### config.mk
export PLATFORM = asap7
export DESIGN_NAME = btn_conditioner
export DESIGN_NICKNAME = d
export VERILOG_FILES = /design/src/rtl/btn_conditioner.sv
export SDC_FILE = /design/constraint.sdc
export NUM_CORES = 1
export LEC_CHECK = 0
export ABC_AREA = 1
export BUFFER_PORTS_ARGS = -buffer_cell BUFx2_ASAP7_75t_R
export CAP_MARGIN = 20
export CORE_UTILIZATION = 68
export CORNER = BC
export CTS_BUF_LIST = BUFx16f_ASAP7_75t_R
export CTS_CLUSTER_DIAMETER = 15
export DETAILED_ROUTE_END_ITERATION = 6
export PLACE_DENSITY_LB_ADDON = 0.08
export SLEW_MARGIN = 20
export SYNTH_ARGS = -nofsm -noshare
export SYNTH_HDL_FRONTEND = slang
export SYNTH_SLANG_ARGS = --single-unit
### constraint.sdc
# times in ps, capacitances in fF
create_clock -name clk -period 440 [get_ports clk]
set_input_delay 110 -clock clk [delete_from_list [all_inputs] [get_ports clk]]
set_output_delay 110 -clock clk [all_outputs]
set_load 10 [all_outputs]
### src/rtl/btn_conditioner.sv
// Per-channel button front end: 2-flop synchroniser, edge debounce, and a
// press/hold/repeat FSM producing a registered level plus single-cycle event pulses.
module btn_conditioner #(
  parameter int NUM_BTN         = 2,
  parameter int DEBOUNCE_CYCLES = 1000000,
  parameter int HOLD_CYCLES     = 50000000,
  parameter int REPEAT_CYCLES   = 10000000
) (
  input  logic               clk,
  input  logic               rst,
  input  logic [NUM_BTN-1:0] btn_raw,
  output logic [NUM_BTN-1:0] btn_level,
  output logic [NUM_BTN-1:0] btn_press,
  output logic [NUM_BTN-1:0] btn_release,
  output logic [NUM_BTN-1:0] btn_repeat
);

  localparam int MAX_DH  = (DEBOUNCE_CYCLES > HOLD_CYCLES) ? DEBOUNCE_CYCLES : HOLD_CYCLES;
  localparam int MAX_CYC = (MAX_DH > REPEAT_CYCLES) ? MAX_DH : REPEAT_CYCLES;
  localparam int CW      = (MAX_CYC > 1) ? $clog2(MAX_CYC) : 1;

  localparam logic [CW-1:0] DB_LAST   = CW'(DEBOUNCE_CYCLES - 1);
  localparam logic [CW-1:0] HOLD_LAST = CW'(HOLD_CYCLES - 1);
  localparam logic [CW-1:0] REP_LAST  = CW'(REPEAT_CYCLES - 1);

  localparam logic [2:0] ST_IDLE    = 3'd0;
  localparam logic [2:0] ST_DB_DOWN = 3'd1;
  localparam logic [2:0] ST_PRESSED = 3'd2;
  localparam logic [2:0] ST_REPEAT  = 3'd3;
  localparam logic [2:0] ST_DB_UP   = 3'd4;

  for (genvar i = 0; i < NUM_BTN; i++) begin : g_chan
    logic          s1;
    logic          sync;
    logic [2:0]    state;
    logic [CW-1:0] cnt;
    logic          level_q;
    logic          press_q;
    logic          release_q;
    logic          repeat_q;

    always_ff @(posedge clk) begin
      if (rst) begin
        s1   <= 1'b0;
        sync <= 1'b0;
      end else begin
        s1   <= btn_raw[i];
        sync <= s1;
      end
    end

    // The sync level is tested before the terminal count, so a bounce on the
    // final counting cycle always wins over the pending event.
    always_ff @(posedge clk) begin
      if (rst) begin
        state     <= ST_IDLE;
        cnt       <= '0;
        level_q   <= 1'b0;
        press_q   <= 1'b0;
        release_q <= 1'b0;
        repeat_q  <= 1'b0;
      end else begin
        press_q   <= 1'b0;
        release_q <= 1'b0;
        repeat_q  <= 1'b0;
        case (state)
          ST_IDLE: begin
            if (sync) begin
              state <= ST_DB_DOWN;
              cnt   <= '0;
            end
          end
          ST_DB_DOWN: begin
            if (!sync) begin
              state <= ST_IDLE;
              cnt   <= '0;
            end else if (cnt == DB_LAST) begin
              state   <= ST_PRESSED;
              cnt     <= '0;
              level_q <= 1'b1;
              press_q <= 1'b1;
            end else begin
              cnt <= cnt + CW'(1);
            end
          end
          ST_PRESSED: begin
            if (!sync) begin
              state <= ST_DB_UP;
              cnt   <= '0;
            end else if (cnt == HOLD_LAST) begin
              state    <= ST_REPEAT;
              cnt      <= '0;
              repeat_q <= 1'b1;
            end else begin
              cnt <= cnt + CW'(1);
            end
          end
          ST_REPEAT: begin
            if (!sync) begin
              state <= ST_DB_UP;
              cnt   <= '0;
            end else if (cnt == REP_LAST) begin
              cnt      <= '0;
              repeat_q <= 1'b1;
            end else begin
              cnt <= cnt + CW'(1);
            end
          end
          ST_DB_UP: begin
            // A glitch back to pressed restarts the hold timer without a new press pulse.
            if (sync) begin
              state <= ST_PRESSED;
              cnt   <= '0;
            end else if (cnt == DB_LAST) begin
              state     <= ST_IDLE;
              cnt       <= '0;
              level_q   <= 1'b0;
              release_q <= 1'b1;
            end else begin
              cnt <= cnt + CW'(1);
            end
          end
          default: begin
            state   <= ST_IDLE;
            cnt     <= '0;
            level_q <= 1'b0;
          end
        endcase
      end
    end

    assign btn_level[i]   = level_q;
    assign btn_press[i]   = press_q;
    assign btn_release[i] = release_q;
    assign btn_repeat[i]  = repeat_q;
  end

endmodule

After elaboration in Yosys (flattened, before gate mapping) --
Cells that the tools add are included.
Operators by class: eq/ne operators 32, divide/modulo/power cells 0, multiply operators 0, add/subtract/negate cells 2, bitwise gates (word level) 8, mux-type cells 58, reduce and logical (&&, ||, !) cells 12, shift operators 0, $lt $le $gt $ge 0
Operators with widths (number):
- 26-bit two-way mux | 16
- 26-bit one-hot mux with 5 select lines | 2
- 26-bit by 1-bit adder with 26-bit output (second input constant) | 2
- 26-bit by 20-bit equality test with 1-bit output (second input constant) | 2
- 26-bit by 24-bit equality test with 1-bit output (second input constant) | 2
- 26-bit equality test (second input constant) | 2
- 3-bit two-way mux | 16
- 3-bit one-hot mux with 5 select lines | 2
- 2-bit inequality test (second input constant) | 12
- 5-bit AND reduction | 4
- 1-bit two-way mux | 18
- 3-bit inequality test (second input constant) | 6
- 3-bit OR reduction | 6
- 3-bit by 2-bit equality test with 1-bit output (second input constant) | 4
- 1-bit inverter | 8
- 3-bit by 1-bit equality test with 1-bit output (second input constant) | 2
- 3-bit equality test (second input constant) | 2
- 3-bit zero test | 2
- 1-bit one-hot mux with 3 select lines | 2
- 1-bit one-hot mux with 2 select lines | 2
Word-level totals: bits in read-only memories 0, memories kept 0, bits in latches 0, word-level logic and storage cells 128, output and inout port bits 8, memory bits (writable) 0, register bits 70

Longest topological paths before layout --
Gate-level depths: netlist of the first run.
word-level depth 4, mapped depth 11, mapped depth without buffers 10

Least setup slack after synthesis of the first run --
OpenSTA, ideal clock, no wires.
path type input port to flip-flop, start point input rst, end point register g_chan[0].cnt[10], path buffers 3, stages 4, path slack 223.5 ps, arrival time 202.7 ps, path through BUFx2 BUFx2 BUFx2 AOI21x1
RTL lines:
- start, declared | line 10 | input logic rst,
- end signal, assigned | line 83 | cnt <= cnt + CW'(1);
- end signal, assigned | line 95 | cnt <= cnt + CW'(1);
- end signal, assigned | line 106 | cnt <= cnt + CW'(1);
- end, declared | line 36 | logic [CW-1:0] cnt;
No word-level cell between the ends.

Worst setup path in the final report of the first run --
start point register g_chan[1].sync, end point register g_chan[1].cnt[0]
On the way: cells in the longest elaborated chain, start to end 2, elaborated cells on any way between the ends 6
RTL lines:
- start, declared | line 34 | logic sync;
- start signal, assigned | line 45 | sync <= 1'b0;
- start signal, assigned | line 48 | sync <= s1;
- 26-bit two-way mux (on tied branches)
- 26-bit one-hot mux with 5 select lines | line 66 | case (state)
- end signal, assigned | line 83
- end signal, assigned | line 106
- end signal, assigned | line 120 | cnt <= cnt + CW'(1);
- end, declared | line 36
Several ways; a longest one is shown, not always the timed one. A chain may end at the register's enable or synchronous reset.

==> results of run 1 <==
-- critical path: stages, from the launching register on --
cell	delay (ps)
DFFHQNx1	47
INVx1	40
NAND2x1	21
NOR2x1	16
AOI21x1	10
AOI21x1	16
AOI21x1	13
NAND2x2	61
OA21x2	35
-- placed cells by master, fill, tap and decap left out --
cell type and count:
NOR3x1 6, OA211x2 3, INVx1 66, NAND3x1 19
NOR2x1 78, INVx3 2, NOR2x2 10, OR2x2 5
AND4x1 6, DFFHQNx1 70, AND3x2 1, OR5x1 15
AND5x1 1, AOI211x1 2, AND3x1 34, NAND2x2 16
NAND3x2 1, INVx5 1, AO21x1 13, AOI21x1 72
XOR2x2 17, NOR3x2 1, OA22x2 1, INVx2 8
AND2x2 17, NAND2x1 146, OAI21x1 21, BUFx16f 10
BUFx2 11, BUFx3 1, OA21x2 13, BUFx6f 1
-- state kept, by name (all words and copies together) (netlist names) --
register          cells
g_chan.cnt           52
g_chan.state          6
g_chan.level_q        2
g_chan.press_q        2
g_chan.release_q      2
g_chan.repeat_q       2
g_chan.s1             2
g_chan.sync           2
-- final timing paths --
path | start | end | depth (start not counted)
worst max-delay path | g_chan[1].sync | g_chan[1].cnt[0] | 8
worst min register to register | g_chan[0].s1 | g_chan[0].sync | 1
worst min-delay path | g_chan[0].s1 | g_chan[0].sync | 1
worst max register to register | g_chan[1].sync | g_chan[1].cnt[0] | 8
-- cells by family (layout without fill, tap and decap cells) --
family                    after synthesis  count (layout)  share of synthesized area (%)
xor gates and xnor gates               17              17                           3.43
buffers and inverters                 109             100                           8.34
DFF                                    70              70                           25.7
AOI/OAI and AO/OA                     125             125                           17.8
and+or+nand+nor                       356             356                           44.7
-- layout make-up --
type	count	area (sq um)	share of cell area, %
clock buffers	10	3.21	3.87
clock inverters	6	0.423	0.510
inverters	71	3.18	3.84
multi-input cells	498	52.3	63.2
flip-flops and latches	70	20.4	24.6
well taps	78	2.27	2.74
repair buffers	13	1.04	1.25
-- through the flow --
| step | instances | utilization (%) |
|---|---|---|
| after detailed placement | 730 | 70.0 |
| after global routing | 746 | 73.2 |
| final | 746 | 73.2 |
| after CTS | 746 | 73.2 |
| after floorplan | 677 | - |
| after global placement | 730 | 70.0 |
-- metal layers --
layer | global-route usage (%) | routed length, microns | vias up
M1 | - | - | 2148
M2 | 26.2 | 572 | 2922
M3 | 21.0 | 660 | 199
M4 | 2.84 | 99 | 27
M5 | 2.03 | 18 | 0
M6 | 0 | 0 | 0
M7 | 0 | 0 | -
-- power groups by stage --
stage / Combinational, mW / Clock, mW / Sequential (mW)
global placement: 0.0709 / 0 / 0.255
detailed placement: 0.0717 / 0 / 0.255
CTS: 0.0718 / 0.330 / 0.249
finish: 0.0717 / 0.329 / 0.249
floorplan: 0.0703 / 0 / 0.254
global route: 0.0752 / 0.339 / 0.249
==> impl_metrics.env, run 1 <==
export IMPL_status="finished, final reports clean"
export IMPL_setup_viol=0
export IMPL_ir_drop_mv=6.38
export IMPL_fin_crit_sh_pct=64.8
export IMPL_path_class="flop to flop"
export IMPL_die_w_microns=12.8
export IMPL_first_pass_iters=3
export IMPL_clkPwrFrac_pct=50.6
export IMPL_syn_nets=681
export IMPL_async_reset_ff_share_pct=0
export IMPL_clk_latency_ps=39
export IMPL_grt_pass1_wl_mm=2.29
export IMPL_synth_ff_type="DFFHQNx1"
export IMPL_globalplace_congestion=0.548
export IMPL_nets=667
export IMPL_numCtsBuffers=9
export IMPL_power_density_nw_per_um2=7840
export IMPL_cts_resized=0
export IMPL_syn_area_sq_um=79.4
export IMPL_p_comb_share_pct=11.0
export IMPL_grt_max_degree=27
export IMPL_fin_ws_ps=155
export IMPL_p_sw_mw=0.174
export IMPL_path_max_fanout=26
export IMPL_clockBufferDepth=2
export IMPL_cp_start_kind="flop"
export IMPL_avgRoutedWirePerCell_microns=1.81
export IMPL_vias=5296
export IMPL_htree_num_levels=3
export IMPL_total_power_mw=0.649
export IMPL_syn_avg_cell_area_sq_um=0.117
export IMPL_seqPwrFrac_pct=38.4
export IMPL_area_delta_synth_final_pct=4.41
export IMPL_port_buffers=11
export IMPL_drc=0
export IMPL_die_h_microns=12.8
export IMPL_fin_skew_ps=3.73
export IMPL_clock_sinks=70
export IMPL_dpl_worst_slack_ps=163
export IMPL_antennaDiodeCount=0
export IMPL_synth_seq_cells=70
export IMPL_rsz0062_at_grt="false"
export IMPL_antenna_left=0
export IMPL_intPower_mw=0.475
export IMPL_fin_crit_ps=285
export IMPL_vias_per_cell=7.10
export IMPL_yosysMostFrequentCell="NAND2x1"
export IMPL_hold_ws_ps=31.8
export IMPL_synth_area_top_cells="DFFHQNx1 (26%), NAND2x1 (16%), AOI21x1 (11%), NOR2x1 (8.6%), NAND3x1 (3.8%)"
export IMPL_coreArea_sq_um=113
export IMPL_first_global_vias=5010
export IMPL_cp_arrival_ps=315
export IMPL_layout_drive_gt1_share_pct=17.8
export IMPL_dieArea_sq_um=164
export IMPL_hpwl_microns=992
export IMPL_wirelength_mm=1.35
export IMPL_cts_root_buf="BUFx16f"
export IMPL_tightest_slew_ps=160
export IMPL_slew_headroom_pct=50.1
export IMPL_grt_ovfl_total=0
export IMPL_synth_largest_area_cell="DFFHQNx1"
export IMPL_clkTransAtPathRegs_ps=9
export IMPL_drt_initial_drc_count=129
export IMPL_finalSetupTns_ps=0
export IMPL_stdcell_area_sq_um=82.9
export IMPL_io_pins=12
export IMPL_grtUsageTotal_pct=10.7
export IMPL_yosysUniqueCellTypes=31
export IMPL_yosys_warnings=1
export IMPL_start_util_pct=70.1
export IMPL_slew_violations=0
export IMPL_ys_seq_area_share_pct=25.7
export IMPL_hold_viol=0
export IMPL_r2r_slack_ps=155
export IMPL_cts_setup_buffers=0
export IMPL_leakage_nw=50.9
export IMPL_cap_violations=0
export IMPL_place_area_sq_um=79.2
export IMPL_crit_required_ps=470
export IMPL_cts_tree="built"
export IMPL_max_freq_mhz=3510
export IMPL_postSynthCellCount=677
export IMPL_cts_hold_buffers=0
export IMPL_p_sw_share_pct=26.8
export IMPL_synth_top_area_share_pct=25.7
export IMPL_rows=39
export IMPL_min_path_type="flop to flop"
export IMPL_endpoint_kind="flop"
export IMPL_fillers=613
export IMPL_yosys_top_cells_count="NAND2x1 (146), NOR2x1 (78), AOI21x1 (72)"
(Power assumes the default switching activity.)
==> inputs of run 2 (changes only) <==
- CORE_UTILIZATION: 68 -> 63
- clock period: 440 -> 295 ps (I/O delays scaled with it)
==> run 2 against run 1 <==
- die area up 6.7%
- clock power up 57%
- flip-flop and latch count unchanged
- critical path type unchanged
- global-route usage down 0.34 points
- cell count up 1.7%
- critical endpoint is now g_chan[0].cnt[4]
- clock-buffer cell count up 1
==> impl_metrics.env, run 2 (same netlist as run 1, synthesis figures left out) <==
export IMPL_vias=5414
export IMPL_power_density_nw_per_um2=11900
export IMPL_max_freq_mhz=4010
export IMPL_hold_path_end="g_chan[1].sync"
export IMPL_antenna_left=0
export IMPL_path_class="flop to flop"
export IMPL_largest_reg_flops=52
export IMPL_finalSetupTns_ps=0
export IMPL_slew_headroom_pct=56.4
export IMPL_hpwl_mm=1.05
export IMPL_dp_cells=743
export IMPL_clk_latency_ps=41
export IMPL_cts_root_buf="BUFx16f"
export IMPL_cts_hold_buffers=0
export IMPL_vias_per_cell=7.13
export IMPL_leakage_nw=52.0
export IMPL_die_h_microns=13.2
export IMPL_cap_violations=0
export IMPL_htree_num_levels=3
export IMPL_status="finished, final reports clean"
export IMPL_die_w_microns=13.2
export IMPL_worstReg2RegEnd="g_chan[0].cnt[4]"
export IMPL_utilization_pct=67.9
export IMPL_hold_ws_ps=33.0
export IMPL_fillers=655
export IMPL_first_global_vias=4963
export IMPL_wl_m3_microns=662
export IMPL_cts_setup_buffers=0
export IMPL_nets=676
export IMPL_path_max_fanout=14
export IMPL_crit_required_ps=320
export IMPL_hold_viol=0
export IMPL_top_register="g_chan.cnt"
export IMPL_worstHoldPathCells=1
export IMPL_r2r_start="g_chan[0].cnt[12]"
export IMPL_area_delta_synth_final_pct=5.90
export IMPL_fin_skew_ps=6.02
export IMPL_rsz0062_at_grt="false"
export IMPL_wirelength_mm=1.42
export IMPL_cpMostUsedCell="NAND2x1"
export IMPL_reg2reg_depth=9
export IMPL_ir_drop_mv=10.0
export IMPL_final_common_cell="NAND2x1"
export IMPL_grtUsageTotal_pct=10.4
export IMPL_r2r_slack_ps=46
export IMPL_setup_viol=0
export IMPL_timing_critical_path_cells="NOR2x2 > NAND2x1 > NOR2x1 > NAND2x1 > OAI21x1 > NAND3x2 > BUFx6f > NAND2x1 > AOI21x1"
export IMPL_multiInputGateArea_sq_um=52.3
export IMPL_drc=0
export IMPL_slew_violations=0
export IMPL_first_pass_iters=3
export IMPL_tightest_slew_ps=139
export IMPL_grt_max_degree=24
export IMPL_clockBufferDepth=2
export IMPL_avgRoutedWirePerCell_microns=1.88
export IMPL_antennaDiodeCount=0
export IMPL_stdcell_area_sq_um=84.1
export IMPL_start_util_pct=64.1
export IMPL_clkTransAtPathRegs_ps=13
export IMPL_clock_sinks=70
export IMPL_port_buffers=11
export IMPL_grt_ovfl_total=0
export IMPL_cts_tree="built"
export IMPL_layout_common_cells="NAND2x1 (146), NOR2x1 (78), AOI21x1 (72)"
export IMPL_place_area_sq_um=80.2
export IMPL_dieArea_sq_um=175
export IMPL_reg_top3="g_chan.cnt: 52 flops, g_chan.state: 6 flops"
export IMPL_slowest_stage="DFFHQNx1"
export IMPL_wl_m4_microns=114
export IMPL_cts_resized=0
export IMPL_grt_pass1_wl_mm=2.37
export IMPL_cp_arrival_ps=274
export IMPL_io_pins=12
export IMPL_drt_initial_drc_count=56
export IMPL_coreArea_sq_um=124
export IMPL_min_path_type="flop to flop"
export IMPL_slowest_delay_ps=57
export IMPL_m2Wirelength_microns=619
export IMPL_endpoint_kind="flop"
export IMPL_finalNonFillerCells=759
export IMPL_worstHoldStart="g_chan[1].s1"
export IMPL_rows=41
export IMPL_top_layer_used="M5"
export IMPL_fin_crit_ps=249
export IMPL_layout_drive_gt1_share_pct=18.9
export IMPL_fin_crit_sh_pct=84.5
export IMPL_numCtsBuffers=9
export IMPL_seq_area_sq_um=20.4
export IMPL_globalplace_congestion=0.563
export IMPL_cp_start_kind="flop"
==> run 2: cell count changes in the layout (fill, tap and decap cells not counted), sizes merged <==
cell / before / now
INV: 77 / 76
BUF: 23 / 33
==> run 2: cell type report <==
| class | instances | share of cell area, % |
|---|---|---|
| clock buffer | 11 | 4.20 |
| clock inverter | 5 | 0.382 |
| inverter | 71 | 3.78 |
| multi-input combinational | 498 | 62.3 |
| sequential | 70 | 24.3 |
| tap | 82 | 2.84 |
| timing repair buffer | 22 | 2.24 |
==> run 2: worst max path at each step <==
stage / startpoint / to / slack (ps) / cells past startpoint
after floorplan: g_chan[1].cnt[0] / g_chan[1].cnt[0] / 84 / 8
after global placement: g_chan[0].state[0] / g_chan[0].cnt[6] / 55 / 9
after detailed placement: g_chan[0].state[0] / g_chan[0].cnt[6] / 53 / 9
after CTS: g_chan[0].state[0] / g_chan[0].cnt[4] / 51 / 9
after global routing: g_chan[0].cnt[12] / g_chan[0].cnt[4] / 35 / 9
final: g_chan[0].cnt[12] / g_chan[0].cnt[4] / 46 / 9
==> run 2: per-layer routing <==
layer / GRT usage (%) / vias to the layer above
M3: 19.4 / 274
M4: 1.75 / 24
M1: - / 2166
M7: 0 / -
M5: 3.19 / 0
M2: 26.5 / 2950
M6: 0 / 0
==> run 2: worst max-delay path, delay by kind of cell (launching register included) <==
| kind | cells | cell delay (ps) |
|---|---|---|
| simple gates | 6 | 114 |
| flops | 1 | 57 |
| compound gates | 2 | 24 |
| buf+inv | 1 | 27 |
==> run 2: power by group <==
| part | switching (mW) | total [mW] | internal (mW) |
|---|---|---|---|
| Combinational | 0.0823 | 0.114 | 0.0313 |
| Clock | 0.175 | 0.518 | 0.343 |
| Sequential | 0.00544 | 0.371 | 0.366 |
| Total | 0.263 | 1.00 | 0.740 |
==> run 2: per-stage QoR <==
stage / power (mW) / worst slack [ps]
2_1_floorplan: 0.484 / 83.9
3_3_place_gp: 0.493 / 55.0
3_5_place_dp: 0.494 / 52.8
4_1_cts: 1.01 / 50.9
5_1_grt: 1.02 / 34.9
6_report: 1.00 / 45.8
==> inputs of run 3 (changes only) <==
- ABC_AREA: 1 -> 0
- CORE_UTILIZATION: 63 -> 62
- clock period: 295 -> 245 ps (I/O delays scaled with it)
==> run 3 against run 2 <==
- largest cell class unchanged
- flip-flop and latch count is the same
- sequential power grew 18%
- clock power grew 4.6%
- first-iteration DRC count grew 140%
- power grew 1.5%
- utilization grew 3.8 points
- critical path type unchanged
- combinational power shrank 67%
==> impl_metrics.env, run 3 <==
export IMPL_wirelength_mm=1.14
export IMPL_synth_area_top_cells="DFFHQNx1 (34%), OR3x1 (7.1%), AO32x1 (6.2%), BUFx2 (4.5%), OR4x1 (4.2%)"
export IMPL_globalplace_congestion=0.570
export IMPL_finalNonFillerCells=609
export IMPL_io_pins=12
export IMPL_fin_crit_ps=240
export IMPL_path_class="flop to flop"
export IMPL_largest_reg_flops=52
export IMPL_cp_start_kind="flop"
export IMPL_dp_cells=593
export IMPL_die_w_microns=11.8
export IMPL_layout_common_cells="DFFHQNx1 (69), INVx1 (59), BUFx3 (59)"
export IMPL_utilization_pct=71.7
export IMPL_antenna_left=0
export IMPL_clkTransAtPathRegs_ps=8
export IMPL_drt_initial_drc_count=134
export IMPL_syn_avg_cell_area_sq_um=0.121
export IMPL_first_pass_iters=4
export IMPL_numCtsBuffers=9
export IMPL_stdcell_area_sq_um=68.2
export IMPL_slew_headroom_pct=71.5
export IMPL_postSynthCellCount=495
export IMPL_dpl_worst_slack_ps=4.22
export IMPL_reg2reg_depth=7
export IMPL_crit_required_ps=276
export IMPL_hold_viol=0
export IMPL_synthAdderAreaFrac_pct=0
export IMPL_endpoint_kind="flop"
export IMPL_slew_violations=0
export IMPL_fin_crit_sh_pct=97.9
export IMPL_vias=4569
export IMPL_start_util_pct=63.2
export IMPL_cts_tree="built"
export IMPL_synth_simple_area_share_pct=34.7
export IMPL_cts_root_buf="BUFx16f"
export IMPL_port_buffers=11
export IMPL_r2r_start="g_chan[0].cnt[13]"
export IMPL_place_area_sq_um=64.8
export IMPL_cts_hold_buffers=0
export IMPL_final_common_cell="DFFHQNx1"
export IMPL_syn_area_sq_um=60.1
export IMPL_top_register="g_chan.cnt"
export IMPL_yosysUniqueCellTypes=32
export IMPL_synth_ff_type="DFFHQNx1"
export IMPL_grt_max_degree=38
export IMPL_syn_nets=499
export IMPL_yosys_top_cells_count="DFFHQNx1 (70), INVx1 (58), OR3x1 (49)"
export IMPL_first_global_vias=4271
export IMPL_yosysMostFrequentCell="DFFHQNx1"
export IMPL_cp_endpoint="g_chan[0].cnt[3]"
export IMPL_min_path_type="flop to flop"
export IMPL_ir_drop_mv=5.45
export IMPL_fin_ws_ps=5.17
export IMPL_reg_top3="g_chan.cnt: 52 flops, g_chan.state: 6 flops"
export IMPL_rsz0062_at_grt="false"
export IMPL_yosys_warnings=1
export IMPL_clock_sinks=70
export IMPL_synth_seq_cells=70
export IMPL_worstReg2RegEnd="g_chan[0].cnt[3]"
export IMPL_die_h_microns=11.8
export IMPL_coreArea_sq_um=95.0
export IMPL_rows=36
export IMPL_clockBufferDepth=2
export IMPL_cp_arrival_ps=270
export IMPL_synth_top_area_share_pct=34.0
export IMPL_r2r_slack_ps=5
export IMPL_synth_comb_area_leader="simple AND/OR/NAND/NOR gates"
export IMPL_setup_viol=0
export IMPL_power_density_nw_per_um2=14900
export IMPL_finalSetupTns_ps=0
export IMPL_cap_violations=0
export IMPL_avgRoutedWirePerCell_microns=1.87
export IMPL_vias_per_cell=7.50
export IMPL_area_delta_synth_final_pct=13.4
export IMPL_async_reset_ff_share_pct=0
export IMPL_grtUsageTotal_pct=10.3
export IMPL_grt_pass1_wl_mm=1.88
export IMPL_htree_num_levels=3
export IMPL_synth_compound_area_share_pct=17.1
export IMPL_fin_skew_ps=2.99
export IMPL_layout_drive_gt1_share_pct=29.1
export IMPL_leakage_nw=49.2
export IMPL_max_freq_mhz=4170
export IMPL_drc=0
export IMPL_hpwl_microns=825
export IMPL_dieArea_sq_um=140
export IMPL_nets=536
export IMPL_total_power_mw=1.02
export IMPL_synth_xor_area_share_pct=3.74
export IMPL_grt_ovfl_total=0
export IMPL_status="finished, final reports clean"
export IMPL_tightest_slew_ps=91.2
export IMPL_startpoint="g_chan[0].cnt[13]"
export IMPL_ys_seq_area_share_pct=34.0
export IMPL_path_max_fanout=8
export IMPL_synth_largest_area_cell="DFFHQNx1"
export IMPL_antennaDiodeCount=0
export IMPL_hold_ws_ps=33.8
export IMPL_clk_latency_ps=37
run 3: changes by cell type after synthesis, moves of 16 or more:
cell and delta:
NAND2x1 -118, NOR2x1 -51, AOI21x1 -64, AO32x1 +32, OR3x1 +49, OR4x1 +25
NAND3x1 -17, NAND2x2 -16
run 3: area by class of cell:
cell class                 count  area (sq um)
sequential                    70          20.4
tap                           72          2.10
multi-input combinational    320          33.4
clock buffer                   9          2.89
timing repair buffer          73          6.40
inverter                      58          2.54
fill                         490          26.8
clock inverter                 7         0.423
run 3: cells by family after synthesis:
| logic type | Yosys count |
|---|---|
| AOI/OAI and AO/OA | 87 |
| and+or+nand+nor | 219 |
| DFF | 70 |
| xor gates and xnor gates | 14 |
| buffers and inverters | 105 |
run 3: power breakdown:
part / internal (mW) / total, mW / switching [mW]
Combinational: 0.0122 / 0.0380 / 0.0258
Sequential: 0.436 / 0.438 / 0.00221
Clock: 0.342 / 0.542 / 0.200
Total: 0.791 / 1.02 / 0.228
run 3: timing repair:
action	4_1_cts	5_1_grt
endpoints found under the setup margin	0	1
setup buffers	0	0
hold endpoints to repair	0	0
resized for setup	0	1
run 3: critical path, cell delays in order, from the launching register on:
cell	delay [ps]
DFFHQNx1	49
OR4x1	36
OR3x1	25
OR4x1	29
AO33x2	34
BUFx3	20
OR3x1	21
AND5x1	17
run 3: worst min path at each step:
stage / to / slack, ps / cells past startpoint / from
final: g_chan[1].sync / 34 / 1 / g_chan[1].s1
after global routing: g_chan[1].s1 / 34 / 2 / btn_raw[1]
after CTS: g_chan[1].sync / 34 / 1 / g_chan[1].s1
after detailed placement: g_chan[1].sync / 33 / 1 / g_chan[1].s1
after global placement: g_chan[1].sync / 33 / 1 / g_chan[1].s1
after floorplan: g_chan[0].sync / 33 / 1 / g_chan[0].s1
run 3: layer usage:
layer | track usage, % | wire length [microns]
M7 | 0 | 0
M6 | 0 | 0
M5 | 2.92 | 21
M4 | 2.18 | 67
M3 | 23.2 | 631
M2 | 21.5 | 418
